==> src/rtl/lcd_text_refresh.sv <==
// rtl/lcd_text_refresh.sv - Replays a 32-byte text buffer to a 2x16 character LCD controller over Avalon-MM
module lcd_text_refresh #(
   parameter logic [7:0] BLANK_CHAR   = 8'h20,
   parameter logic       AUTO_REFRESH = 1'b1,
   parameter logic [7:0] LINE1_CMD    = 8'h80,
   parameter logic [7:0] LINE2_CMD    = 8'hC0
) (
   input  logic       clk,
   input  logic       reset,
   input  logic       char_we,
   input  logic [4:0] char_addr,
   input  logic [7:0] char_data,
   input  logic       refresh,
   output logic       busy,
   output logic       done,
   output logic       avm_address,
   output logic       avm_chipselect,
   output logic       avm_write,
   output logic       avm_read,
   output logic [7:0] avm_writedata,
   input  logic       avm_waitrequest
);

   localparam logic [5:0] LAST_IDX  = 6'd33;
   localparam logic [5:0] LINE2_IDX = 6'd17;

   typedef enum logic [1:0] {
      IDLE  = 2'd0,
      ISSUE = 2'd1,
      GAP   = 2'd2
   } state_t;

   state_t     r_state;
   state_t     w_state_nxt;
   logic [7:0] r_buf [32];
   logic       r_pending;
   logic       w_pending_nxt;
   logic [5:0] r_idx;
   logic [5:0] w_idx_nxt;
   logic       r_busy;
   logic       w_busy_nxt;
   logic       r_done;
   logic       w_done_nxt;
   logic       r_cs;
   logic       w_cs_nxt;
   logic       r_addr;
   logic       w_addr_nxt;
   logic [7:0] r_wdata;
   logic [7:0] w_wdata_nxt;
   logic       w_req;
   logic       w_start;
   logic [5:0] w_word_idx;
   logic [4:0] w_buf_sel;
   logic       w_word_addr;
   logic [7:0] w_word_data;

   assign w_req = refresh | (AUTO_REFRESH & char_we);

   // Word for the transaction about to be loaded: idx 0 from IDLE, idx+1 from GAP.
   always_comb begin
      w_word_idx  = (r_state == GAP) ? (r_idx + 6'd1) : 6'd0;
      w_buf_sel   = (w_word_idx <= 6'd16) ? (w_word_idx[4:0] - 5'd1) : (w_word_idx[4:0] - 5'd2);
      w_word_addr = 1'b1;
      w_word_data = r_buf[w_buf_sel];
      if (w_word_idx == 6'd0) begin
         w_word_addr = 1'b0;
         w_word_data = LINE1_CMD;
      end else if (w_word_idx == LINE2_IDX) begin
         w_word_addr = 1'b0;
         w_word_data = LINE2_CMD;
      end
   end

   always_comb begin
      w_state_nxt = r_state;
      w_idx_nxt   = r_idx;
      w_busy_nxt  = r_busy;
      w_done_nxt  = 1'b0;
      w_cs_nxt    = r_cs;
      w_addr_nxt  = r_addr;
      w_wdata_nxt = r_wdata;
      w_start     = 1'b0;
      case (r_state)
         IDLE: begin
            if (r_pending) begin
               w_start     = 1'b1;
               w_idx_nxt   = 6'd0;
               w_busy_nxt  = 1'b1;
               w_cs_nxt    = 1'b1;
               w_addr_nxt  = w_word_addr;
               w_wdata_nxt = w_word_data;
               w_state_nxt = ISSUE;
            end
         end
         ISSUE: begin
            if (!avm_waitrequest) begin
               w_cs_nxt    = 1'b0;
               w_state_nxt = GAP;
            end
         end
         GAP: begin
            // One idle cycle lets the controller leave its COMPLETE state.
            if (r_idx == LAST_IDX) begin
               w_busy_nxt  = 1'b0;
               w_done_nxt  = 1'b1;
               w_state_nxt = IDLE;
            end else begin
               w_idx_nxt   = r_idx + 6'd1;
               w_cs_nxt    = 1'b1;
               w_addr_nxt  = w_word_addr;
               w_wdata_nxt = w_word_data;
               w_state_nxt = ISSUE;
            end
         end
         default: begin
            w_state_nxt = IDLE;
            w_idx_nxt   = 6'd0;
            w_busy_nxt  = 1'b0;
            w_cs_nxt    = 1'b0;
            w_addr_nxt  = 1'b0;
            w_wdata_nxt = 8'h00;
         end
      endcase
   end

   assign w_pending_nxt = (r_pending & ~w_start) | w_req;

   always_ff @(posedge clk or posedge reset) begin
      if (reset) begin
         r_state   <= IDLE;
         r_pending <= 1'b0;
         r_idx     <= 6'd0;
         r_busy    <= 1'b0;
         r_done    <= 1'b0;
         r_cs      <= 1'b0;
         r_addr    <= 1'b0;
         r_wdata   <= 8'h00;
      end else begin
         r_state   <= w_state_nxt;
         r_pending <= w_pending_nxt;
         r_idx     <= w_idx_nxt;
         r_busy    <= w_busy_nxt;
         r_done    <= w_done_nxt;
         r_cs      <= w_cs_nxt;
         r_addr    <= w_addr_nxt;
         r_wdata   <= w_wdata_nxt;
      end
   end

   always_ff @(posedge clk or posedge reset) begin
      if (reset) begin
         for (int i = 0; i < 32; i++) begin
            r_buf[i] <= BLANK_CHAR;
         end
      end else if (char_we) begin
         r_buf[char_addr] <= char_data;
      end
   end

   assign busy           = r_busy;
   assign done           = r_done;
   assign avm_address    = r_addr;
   assign avm_chipselect = r_cs;
   assign avm_write      = r_cs;
   assign avm_read       = 1'b0;
   assign avm_writedata  = r_wdata;

endmodule
==> config.mk <==
export PLATFORM = ihp-sg13g2
export DESIGN_NAME = lcd_text_refresh
export DESIGN_NICKNAME = d
export VERILOG_FILES = /design/src/rtl/lcd_text_refresh.sv
export SDC_FILE = /design/constraint.sdc
export NUM_CORES = 1
export LEC_CHECK = 0
export BUFFER_PORTS_ARGS = -buffer_cell sg13g2_buf_2
export CAP_MARGIN = 25
export CORE_MARGIN = 20
export CORE_UTILIZATION = 55
export DETAILED_ROUTE_END_ITERATION = 8
export PLACE_DENSITY = 0.79
export SETUP_SLACK_MARGIN = 0.05
export SYNTH_ARGS = -nofsm -noshare
export SYNTH_HDL_FRONTEND = slang
export SYNTH_SLANG_ARGS = --single-unit
==> constraint.sdc <==
create_clock -name clk -period 5.6 [get_ports clk]
set_input_delay 1.12 -clock clk [delete_from_list [all_inputs] [get_ports clk]]
set_output_delay 1.12 -clock clk [all_outputs]
set_load 0.005 [all_outputs]
==> impl_metrics.ini, run 1 <==
[drt]
avgRoutedWirePerCell_um = 41.4
drtIter0Drc = 451
ant_nets = 0
wl_mm = 45.0
viasPerCell = 7.61
vias = 8271
dr.pass1.iters = 5
drcViolationCount = 0

[floorplanning]
dieArea_sq_um = 62800
core_area_sq_um = 42900
dieHeight_um = 251
rows = 54
fp.dieW_um = 251
tap_cells = 0
start_util_pct = 56.8
io_pins = 32

[placed_design]
post_dp_cell_area_sq_um = 24300
portBuffers = 30
hpwl_mm = 33.0
gp_congestion = 0.479

[clock_tree]
cts_hold_buf = 0
h-tree-depth = 3
cts_resized = 0
cts_tree = built
postCtsSetupRepairBufs = 0
clock_latency_ns = 0.30
cts.sinks = 277
clk_pin_slew_ns = 0.03
cts_inserted_buffers = 44
root_buffer = buf_8
cts_max_path_buffers = 3

[yosys]
seq_area_frac_synth_pct = 55.7
yosys_register_bits = 277
ys_types = 37
synth_most_common_cell = dfrbpq_1
synth.cell_area_sq_um = 24400
yosys.area.top_type_share_pct = 55.7
synth_top_cell_by_area = dfrbpq_1
syn-num-nets = 1016
ys.flop_type = dfrbpq_1
syn_avg_cell_area_sq_um = 24.4
synth.top_cells.by_count = dfrbpq_1 (277), mux2_1 (269), buf_1 (78), nor2_1 (58), mux4_1 (55)
yosys_warnings = 1
synth.area.top_cells = dfrbpq_1 (56%), mux2_1 (20%), mux4_1 (8.6%), buf_1 (2.3%), nor2_1 (1.7%)
netlist_instances = 998

[cells_and_area]
num-fill-cells = 1939
fin_area_sq_um = 26300
area_delta_synth_final_pct = 8.09
final-seq-area_sq_um = 13600
multi_input_area_sq_um = 9500
antenna_cells = 0
drive_gt1_share_pct = 8.74
fin_nets = 1101
utilization_pct = 61.4

[power_and_ir_drop]
power.leakage_nw = 1240
power_frac_clock_pct = 28.8
power.share.switching_pct = 19.2
seq_power_share_pct = 55.4
switchingPower_mw = 1.16
p_comb_share_pct = 15.8
p_total_mw = 6.05
intPower_mw = 4.89
peakVddDrop_v = 0.00425
p_per_area_nw_per_um2 = 230

[critical_path]
reg2reg_depth = 10
crit_chain = buf_1, or2_1, a21oi_2, nor3_1, buf_4, mux4_1, a221oi_1, a221oi_1, o21ai_1, nand2_2
critPathArrivalTime_ns = 3.07
slowest_stage = nor3_1
endpoint_kind = flip-flop
cp_data_required_time_ns = 5.78
critPathKind = flip-flop to flip-flop
r2r_start = r_idx[4]
critPathCapture = avm_writedata[4]
setup.worst_path.start_class = flip-flop
r2r_slack_ns = 2.71
crit_start = r_idx[4]
crit_family = simple AND/OR/NAND/NOR gates
path_common_cell = a221oi_1
path_buf_inv = 2
worst-path-stages = 10
cpPeakStageDelay_ns = 0.81
regToRegEndpoint = avm_writedata[4]
cp_max_fo = 8

[timing]
fin_setup_tns_ns = 0
finalSetupViolCount = 0
worst_pin_slew_ns = 1.03
slew_headroom_pct = 59.1
max_freq_mhz = 345
fin_crit_ns = 2.89
fanout_violations = 0
finalHoldViolations = 0
rsz0062_at_grt = no
finClkSkew_ns = 0.00891
finalCritPeriodShare_pct = 51.7
drv_slew = 0

[status]
status = finished clean

[run]
drv_cap = 0

[worst_hold_path]
hold_depth = 2
hold_class = flip-flop to flip-flop

[global_route]
grt_pass1_vias = 8898
grt_max_degree = 9
grt.overflow.total = 0
grt_pass1_wl_mm = 68.2
grt_usage_pct = 9.54
antenna_found_initial = 0
layout make-up:
cell class / instances / share of cell area, %
clock buffer: 50 / 7.78
inverter: 12 / 0.262
multi-input combinational: 597 / 36.1
sequential: 277 / 51.5
tie: 1 / 0.0275
timing repair buffer: 150 / 4.37
stage by stage:
step	hold WS, ns	std cells	worst slack (ns)
detailed placement	0.288	1037	2.81
global route	0.312	1087	2.55
CTS	0.295	1087	2.76
global placement	0.274	1037	2.85
floorplan	0.263	998	1.91
finish	0.296	1087	2.71
cells by family after synthesis:
logic type      synth area share (%)
other cells                   0.0298
xor+xnor                       0.119
simple gates                    6.18
compound gates                  4.06
mux                             28.6
flops                           55.7
buf+inv                         5.32
flip-flops by register name (all words and copies together) (netlist names):
name and cells:
avm_address 1, avm_writedata 8, r_state 2, avm_chipselect 1, busy 1, r_buf 256, done 1, r_idx 6
r_pending 1
metal layers:
layer / GRT usage, % / vias up / routed length (um)
Metal1: - / 4030 / -
Metal2: 22.2 / 4040 / 21800
Metal3: 16.4 / 201 / 21400
Metal4: 0.216 / 0 / 1700
Metal5: 0 / - / 0
worst register-to-register path, delay by kind of cell (launching register included):
kind	cells	stage delay, ns
simple gates	3	1.03
compound gates	4	0.74
buf+inv	2	0.57
mux	1	0.20
flops	1	0.24
how the worst min path moves through the flow:
| stage | start | endpoint | slack [ns] |
|---|---|---|---|
| after floorplan | r_buf[197] | r_buf[197] | 0.26 |
| after global placement | r_buf[229] | r_buf[229] | 0.27 |
| after detailed placement | r_buf[229] | r_buf[229] | 0.29 |
| after CTS | r_buf[221] | r_buf[221] | 0.30 |
| after global routing | r_buf[229] | r_buf[229] | 0.31 |
| final | r_buf[221] | r_buf[221] | 0.30 |
layout by cell type, fill, tap and decap left out, types with 4 or more instances in the layout:
cell type,netlist,layout
a21o_1,6,6
a21oi_1,29,29
a221oi_1,12,12
a22oi_1,12,12
and2_1,6,6
buf_1,78,119
buf_16,4,40
buf_2,7,30
buf_8,11,10
dfrbpq_1,277,277
inv_1,11,10
mux2_1,269,269
mux4_1,55,55
nand2_1,41,41
nand2_2,4,4
nand2b_1,8,8
nand3_1,9,9
nor2_1,58,58
nor2b_1,14,14
nor3_1,4,4
nor4_1,7,7
o21ai_1,35,35
or2_1,7,7
power by group through the flow:
| stage | clock [mW] | combinational [mW] | sequential [mW] |
|---|---|---|---|
| floorplan | 0 | 0.791 | 3.32 |
| global placement | 0 | 0.920 | 3.36 |
| detailed placement | 0 | 0.937 | 3.37 |
| CTS | 1.74 | 0.947 | 3.35 |
| global route | 1.82 | 1.02 | 3.38 |
| finish | 1.74 | 0.955 | 3.35 |
Power figures use the tool's default switching activity.
==> run 2, diff against run 1 <==
==> constraint.sdc (replaced) <==
create_clock -name clk -period 2.65 [get_ports clk]
set_input_delay 0.53 -clock clk [delete_from_list [all_inputs] [get_ports clk]]
set_output_delay 0.53 -clock clk [all_outputs]
set_load 0.005 [all_outputs]
==> impl_metrics.ini, run 2 (same netlist as run 1, synthesis figures left out) <==
[critical_path]
r2r_start = r_idx[4]
path_buf_inv = 3
critPathKind = flip-flop to flip-flop
crit_start = r_idx[4]
crit_family = buffers and inverters
crit_chain = buf_1, or2_1, a21oi_2, nor3_1, buf_1, buf_1, mux4_1, mux2_1, o21ai_1, nand2_2
worst-path-stages = 10
critPathArrivalTime_ns = 2.49
cpPeakStageDelay_ns = 0.44
setup.worst_path.start_class = flip-flop
regToRegEndpoint = avm_writedata[4]
r2r_slack_ns = 0.35
endpoint_kind = flip-flop
path_common_cell = buf_1
cp_max_fo = 8
slowest_stage = nor3_1
critPathCapture = avm_writedata[4]
reg2reg_depth = 10
cp_data_required_time_ns = 2.84

[status]
status = finished clean

[clock_tree]
cts_inserted_buffers = 44
root_buffer = buf_8
cts.sinks = 277
clock_latency_ns = 0.31
h-tree-depth = 3
cts_tree = built
postCtsSetupRepairBufs = 0
cts_max_path_buffers = 3
cts_hold_buf = 0
clk_pin_slew_ns = 0.03
cts_resized = 0

[global_route]
use_metal2_pct = 22.1
grt_usage_pct = 9.61
top_usage_layer = Metal2
grt.overflow.total = 0
grt_pass1_wl_mm = 68.9
grt_max_degree = 9
use_metal3_pct = 16.4
grt_pass1_vias = 9088
metal4_usage_pct = 0.147
antenna_found_initial = 0

[drt]
wl_metal3_mm = 21.4
metal2_length_mm = 22.4
viasPerCell = 7.54
avgRoutedWirePerCell_um = 40.7
drcViolationCount = 0
ant_nets = 0
metal4_length_mm = 1.36
wl_mm = 45.6
drtIter0Drc = 466
dr.pass1.iters = 5
vias = 8448

[placed_design]
post_dp_cell_area_sq_um = 24600
portBuffers = 30
hpwl_mm = 33.8
gp_congestion = 0.506
dp_cells = 1070

[timing]
rsz0062_at_grt = no
slew_headroom_pct = 76.1
finClkSkew_ns = 0.00890
worst_pin_slew_ns = 0.600
fin_crit_ns = 2.30
drv_slew = 0
fin_setup_tns_ns = 0
finalCritPeriodShare_pct = 86.8
finalHoldViolations = 0
max_freq_mhz = 435
finalSetupViolCount = 0
fanout_violations = 0
finalHoldWorstSlack_ns = 0.293

[power_and_ir_drop]
peakVddDrop_v = 0.00834
power.leakage_nw = 1230
p_per_area_nw_per_um2 = 482

[floorplanning]
tap_cells = 0
dieHeight_um = 251
start_util_pct = 56.8
io_pins = 32
dieArea_sq_um = 62800
core_area_sq_um = 42900
fp.dieW_um = 251
rows = 54

[worst_hold_path]
hold_class = flip-flop to flip-flop

[cells_and_area]
regMostFlops = r_buf
final_common_cell = dfrbpq_1
largest_reg_flops = 256
num-fill-cells = 1905
fin_area_sq_um = 26600
final_cell_mix = dfrbpq_1 (277), mux2_1 (269), buf_1 (136)
drive_gt1_share_pct = 9.91
fin_nets = 1134
utilization_pct = 62.1
stdcell_count = 1120
antenna_cells = 0
area_delta_synth_final_pct = 9.29

[run]
drv_cap = 0
[run 2: changes by cell type in the layout (fill, tap and decap cells not counted)]
cell	before	now
inv_4	0	1
buf_2	30	44
inv_2	2	1
buf_8	10	11
buf_1	119	136
buf_4	1	2
[run 2: worst min path at each step]
stage                     startpoint         end  slack, ns  cells after the start
after global routing      r_buf[197]  r_buf[197]       0.31                      2
final                     r_buf[229]  r_buf[229]       0.29                      2
after floorplan           r_buf[197]  r_buf[197]       0.26                      2
after detailed placement  r_buf[229]  r_buf[229]       0.28                      2
after CTS                 r_buf[229]  r_buf[229]       0.29                      2
after global placement    r_buf[229]  r_buf[229]       0.27                      2
[run 2: metal layers]
layer   part of all wire, %  up-vias
Metal5                 0.88        -
Metal3                   47      188
Metal2                   49     4139
Metal1                    -     4107
Metal4                  3.0       14
[run 2: where the power goes]
| group | switching, mW | internal, mW |
|---|---|---|
| Combinational | 0.903 | 1.13 |
| Clock | 1.24 | 2.46 |
| Sequential | 0.343 | 6.76 |
[run 2: stage by stage]
step	setup WS, ns	total power, mW
finish	0.350	12.8
detailed placement	0.407	9.13
floorplan	0.700	8.66
CTS	0.389	12.8
global placement	0.451	9.08
global route	0.235	13.2
[run 2: final cells by class]
cell class                      instances  area (sq um)  share of cell area [%]
Multi-Input combinational cell        597          9500                    35.7
Sequential cell                       277         13600                    50.9
Timing Repair Buffer                  183          1440                    5.40
Inverter                               12          72.6                   0.272
Tie cell                                1          7.26                  0.0272
Clock buffer                           50          2050                    7.70
[run 2: worst reg2reg max path, stage by stage, from the launching register on]
cell,delay (ns)
dfrbpq_1,0.22
buf_1,0.17
or2_1,0.15
a21oi_2,0.11
nor3_1,0.44
buf_1,0.32
buf_1,0.23
mux4_1,0.21
mux2_1,0.16
o21ai_1,0.12
nand2_2,0.06
==> run 3, diff against run 2 <==
--- a/config.mk
+++ b/config.mk
@@ -5,13 +5,15 @@
 export SDC_FILE = /design/constraint.sdc
 export NUM_CORES = 1
 export LEC_CHECK = 0
+export ABC_AREA = 1
 export BUFFER_PORTS_ARGS = -buffer_cell sg13g2_buf_2
 export CAP_MARGIN = 25
 export CORE_MARGIN = 20
-export CORE_UTILIZATION = 55
+export CORE_UTILIZATION = 56
 export DETAILED_ROUTE_END_ITERATION = 8
 export PLACE_DENSITY = 0.79
 export SETUP_SLACK_MARGIN = 0.05
 export SYNTH_ARGS = -nofsm -noshare
 export SYNTH_HDL_FRONTEND = slang
 export SYNTH_SLANG_ARGS = --single-unit
+export TNS_END_PERCENT = 30
==> impl_metrics.ini, run 3 <==
[status]
status = finished clean

[drt]
viasPerCell = 6.75
drcViolationCount = 0
avgRoutedWirePerCell_um = 29.1
dr.pass1.iters = 5
drtIter0Drc = 860
vias = 12200
wl_mm = 52.6
ant_nets = 0

[clock_tree]
cts_max_path_buffers = 3
clock_latency_ns = 0.31
cts_tree = built
h-tree-depth = 3
root_buffer = buf_8
cts.sinks = 277
clk_pin_slew_ns = 0.03
cts_inserted_buffers = 44

[timing]
drv_slew = 0
slew_headroom_pct = 77.2
finalHoldWorstSlack_ns = 0.285
finClkSkew_ns = 0.00620
fin_crit_ns = 2.45
finalSetupViolCount = 0
max_freq_mhz = 408
fin_setup_tns_ns = 0
finalCritPeriodShare_pct = 92.5
rsz0062_at_grt = yes
worst_pin_slew_ns = 0.572
fanout_violations = 0
finalHoldViolations = 0

[yosys]
syn-num-nets = 1625
yosys_register_bits = 277
syn_avg_cell_area_sq_um = 15.4
yosys.area.top_type_share_pct = 54.7
synth.cell_area_sq_um = 24800
yosys_warnings = 1
ys_types = 25
seq_area_frac_synth_pct = 54.7
synth.area.top_cells = dfrbpq_1 (55%), nand2_1 (12%), o21ai_1 (10%), nand3_1 (9.7%), nand2b_1 (3.9%)
synth.top_cells.by_count = nand2_1 (420), dfrbpq_1 (277), o21ai_1 (272), nand3_1 (265), nand2b_1 (107)
synth_most_common_cell = nand2_1
synth_top_cell_by_area = dfrbpq_1
netlist_instances = 1607
ys.flop_type = dfrbpq_1

[floorplanning]
dieArea_sq_um = 62700
rows = 54
core_area_sq_um = 42900
fp.dieW_um = 250
start_util_pct = 57.8
io_pins = 32
dieHeight_um = 250
tap_cells = 0

[power_and_ir_drop]
seq_power_share_pct = 54.5
power.share.switching_pct = 22.4
peakVddDrop_v = 0.0181
p_per_area_nw_per_um2 = 462
p_comb_share_pct = 16.6
power.leakage_nw = 1110
power_frac_clock_pct = 28.8
intPower_mw = 9.99
switchingPower_mw = 2.88

[cells_and_area]
fin_nets = 1821
drive_gt1_share_pct = 6.31
final_cell_mix = nand2_1 (420), dfrbpq_1 (277), o21ai_1 (272)
regMostFlops = r_buf
final-seq-area_sq_um = 13600
num-fill-cells = 2102
area_delta_synth_final_pct = 12.3
multi_input_area_sq_um = 9850
antenna_cells = 0
final_common_cell = nand2_1
largest_reg_flops = 256

[critical_path]
crit_family = simple AND/OR/NAND/NOR gates
cp_max_fo = 8
critPathKind = flip-flop to flip-flop
r2r_start = r_idx[2]
crit_chain = inv_1, nor3_2, nand3_1, nand3_1, buf_4, nand2_2, a21oi_2, buf_1, buf_1, buf_1, nand3b_1, nand3_1, nand3_1, nand3_1, nand3_1, nand3_1, nand2_1
slowest_stage = dfrbpq_1
path_buf_inv = 5
endpoint_kind = flip-flop
crit_start = r_idx[2]
setup.worst_path.start_class = flip-flop
critPathArrivalTime_ns = 2.64
cpPeakStageDelay_ns = 0.21
cp_data_required_time_ns = 2.84
path_common_cell = nand3_1

[global_route]
grt_pass1_vias = 12000
grt_max_degree = 9
antenna_found_initial = 0
grt_usage_pct = 11.0
grt_pass1_wl_mm = 81.6
grt.overflow.total = 0

[placed_design]
gp_congestion = 0.494
portBuffers = 30
hpwl_mm = 39.2

[worst_hold_path]
hold_class = flip-flop to flip-flop
worstHoldStart = r_buf[75]

[run]
drv_cap = 0
## run 3: cell count changes after synthesis, moves of 24 or more
cell      change
inv_1        +30
mux2_1      -269
mux4_1       -55
nand2_1     +379
nand2b_1     +99
nand3_1     +256
nand3b_1     +24
nor2_1       -37
o21ai_1     +237
## run 3: routing by layer
| metal | GRT usage [%] | vias to the layer above | routed length (um) |
|---|---|---|---|
| Metal1 | - | 5966 | - |
| Metal2 | 27.5 | 5775 | 26200 |
| Metal3 | 17.5 | 451 | 23900 |
| Metal4 | 0.167 | 2 | 2550 |
| Metal5 | 0 | - | 30 |
## run 3: kinds of logic after synthesis
kind of cell | after synthesis | synth area share [%]
AOI/OAI and AO/OA | 294 | 10.8
buffers and inverters | 170 | 5.52
DFF | 277 | 54.7
other | 1 | 0.0293
and+or+nand+nor | 865 | 28.9
## run 3: final cells by class
type	instances	share of cell area [%]
Inverter	43	0.873
Sequential cell	277	48.7
Multi-Input combinational cell	1159	35.4
Timing Repair Buffer	277	7.66
Tie cell	1	0.0261
Clock buffer	50	7.36
## run 3: tightest hold or removal path, stage by stage, from the launching register on
cell and delay, ns:
dfrbpq_1 0.17, nand2_1 0.04, o21ai_1 0.04
## run 3: power groups by stage
stage          Combinational [mW]  Clock [mW]  Sequential [mW]
2_1_floorplan                1.53           0             6.94
3_3_place_gp                 2.02           0             7.04
3_5_place_dp                 2.08           0             7.05
4_1_cts                      2.10        3.71             7.01
5_1_grt                      2.37        3.86             7.06
6_report                     2.14        3.71             7.02
## run 3: final timing paths
kind                                          to  slack (ns)  depth (start not counted)
worst max-delay path            avm_writedata[4]        0.20                         17
worst min-delay path                   r_buf[75]        0.28                          2
worst max register to register  avm_writedata[4]        0.20                         17
worst min register to register         r_buf[75]        0.28                          2
max in group asynchronous              r_buf[73]        1.39                          6
min in group asynchronous             r_buf[119]        0.58                          3
## run 3: metrics by stage
step / instances / setup slack (ns) / cell area (sq um) / total power [mW] / utilization [%]
CTS: 1804 / 0.195 / 27800 / 12.8 / 64.8
global placement: 1754 / 0.344 / 25800 / 9.06 / 60.1
finish: 1807 / 0.199 / 27900 / 12.9 / 64.9
global route: 1807 / 0.00712 / 27900 / 13.3 / 64.9
detailed placement: 1754 / 0.212 / 25800 / 9.13 / 60.1
floorplan: 1607 / 0.700 / 24800 / 8.46 / -
## run 3: timing repair
action,4_1_cts,5_1_grt
endpoints found under the setup margin,0,8
hold buffers,0,0
gates resized for setup,0,1
endpoints found under the hold margin,0,0
setup buffers,0,3
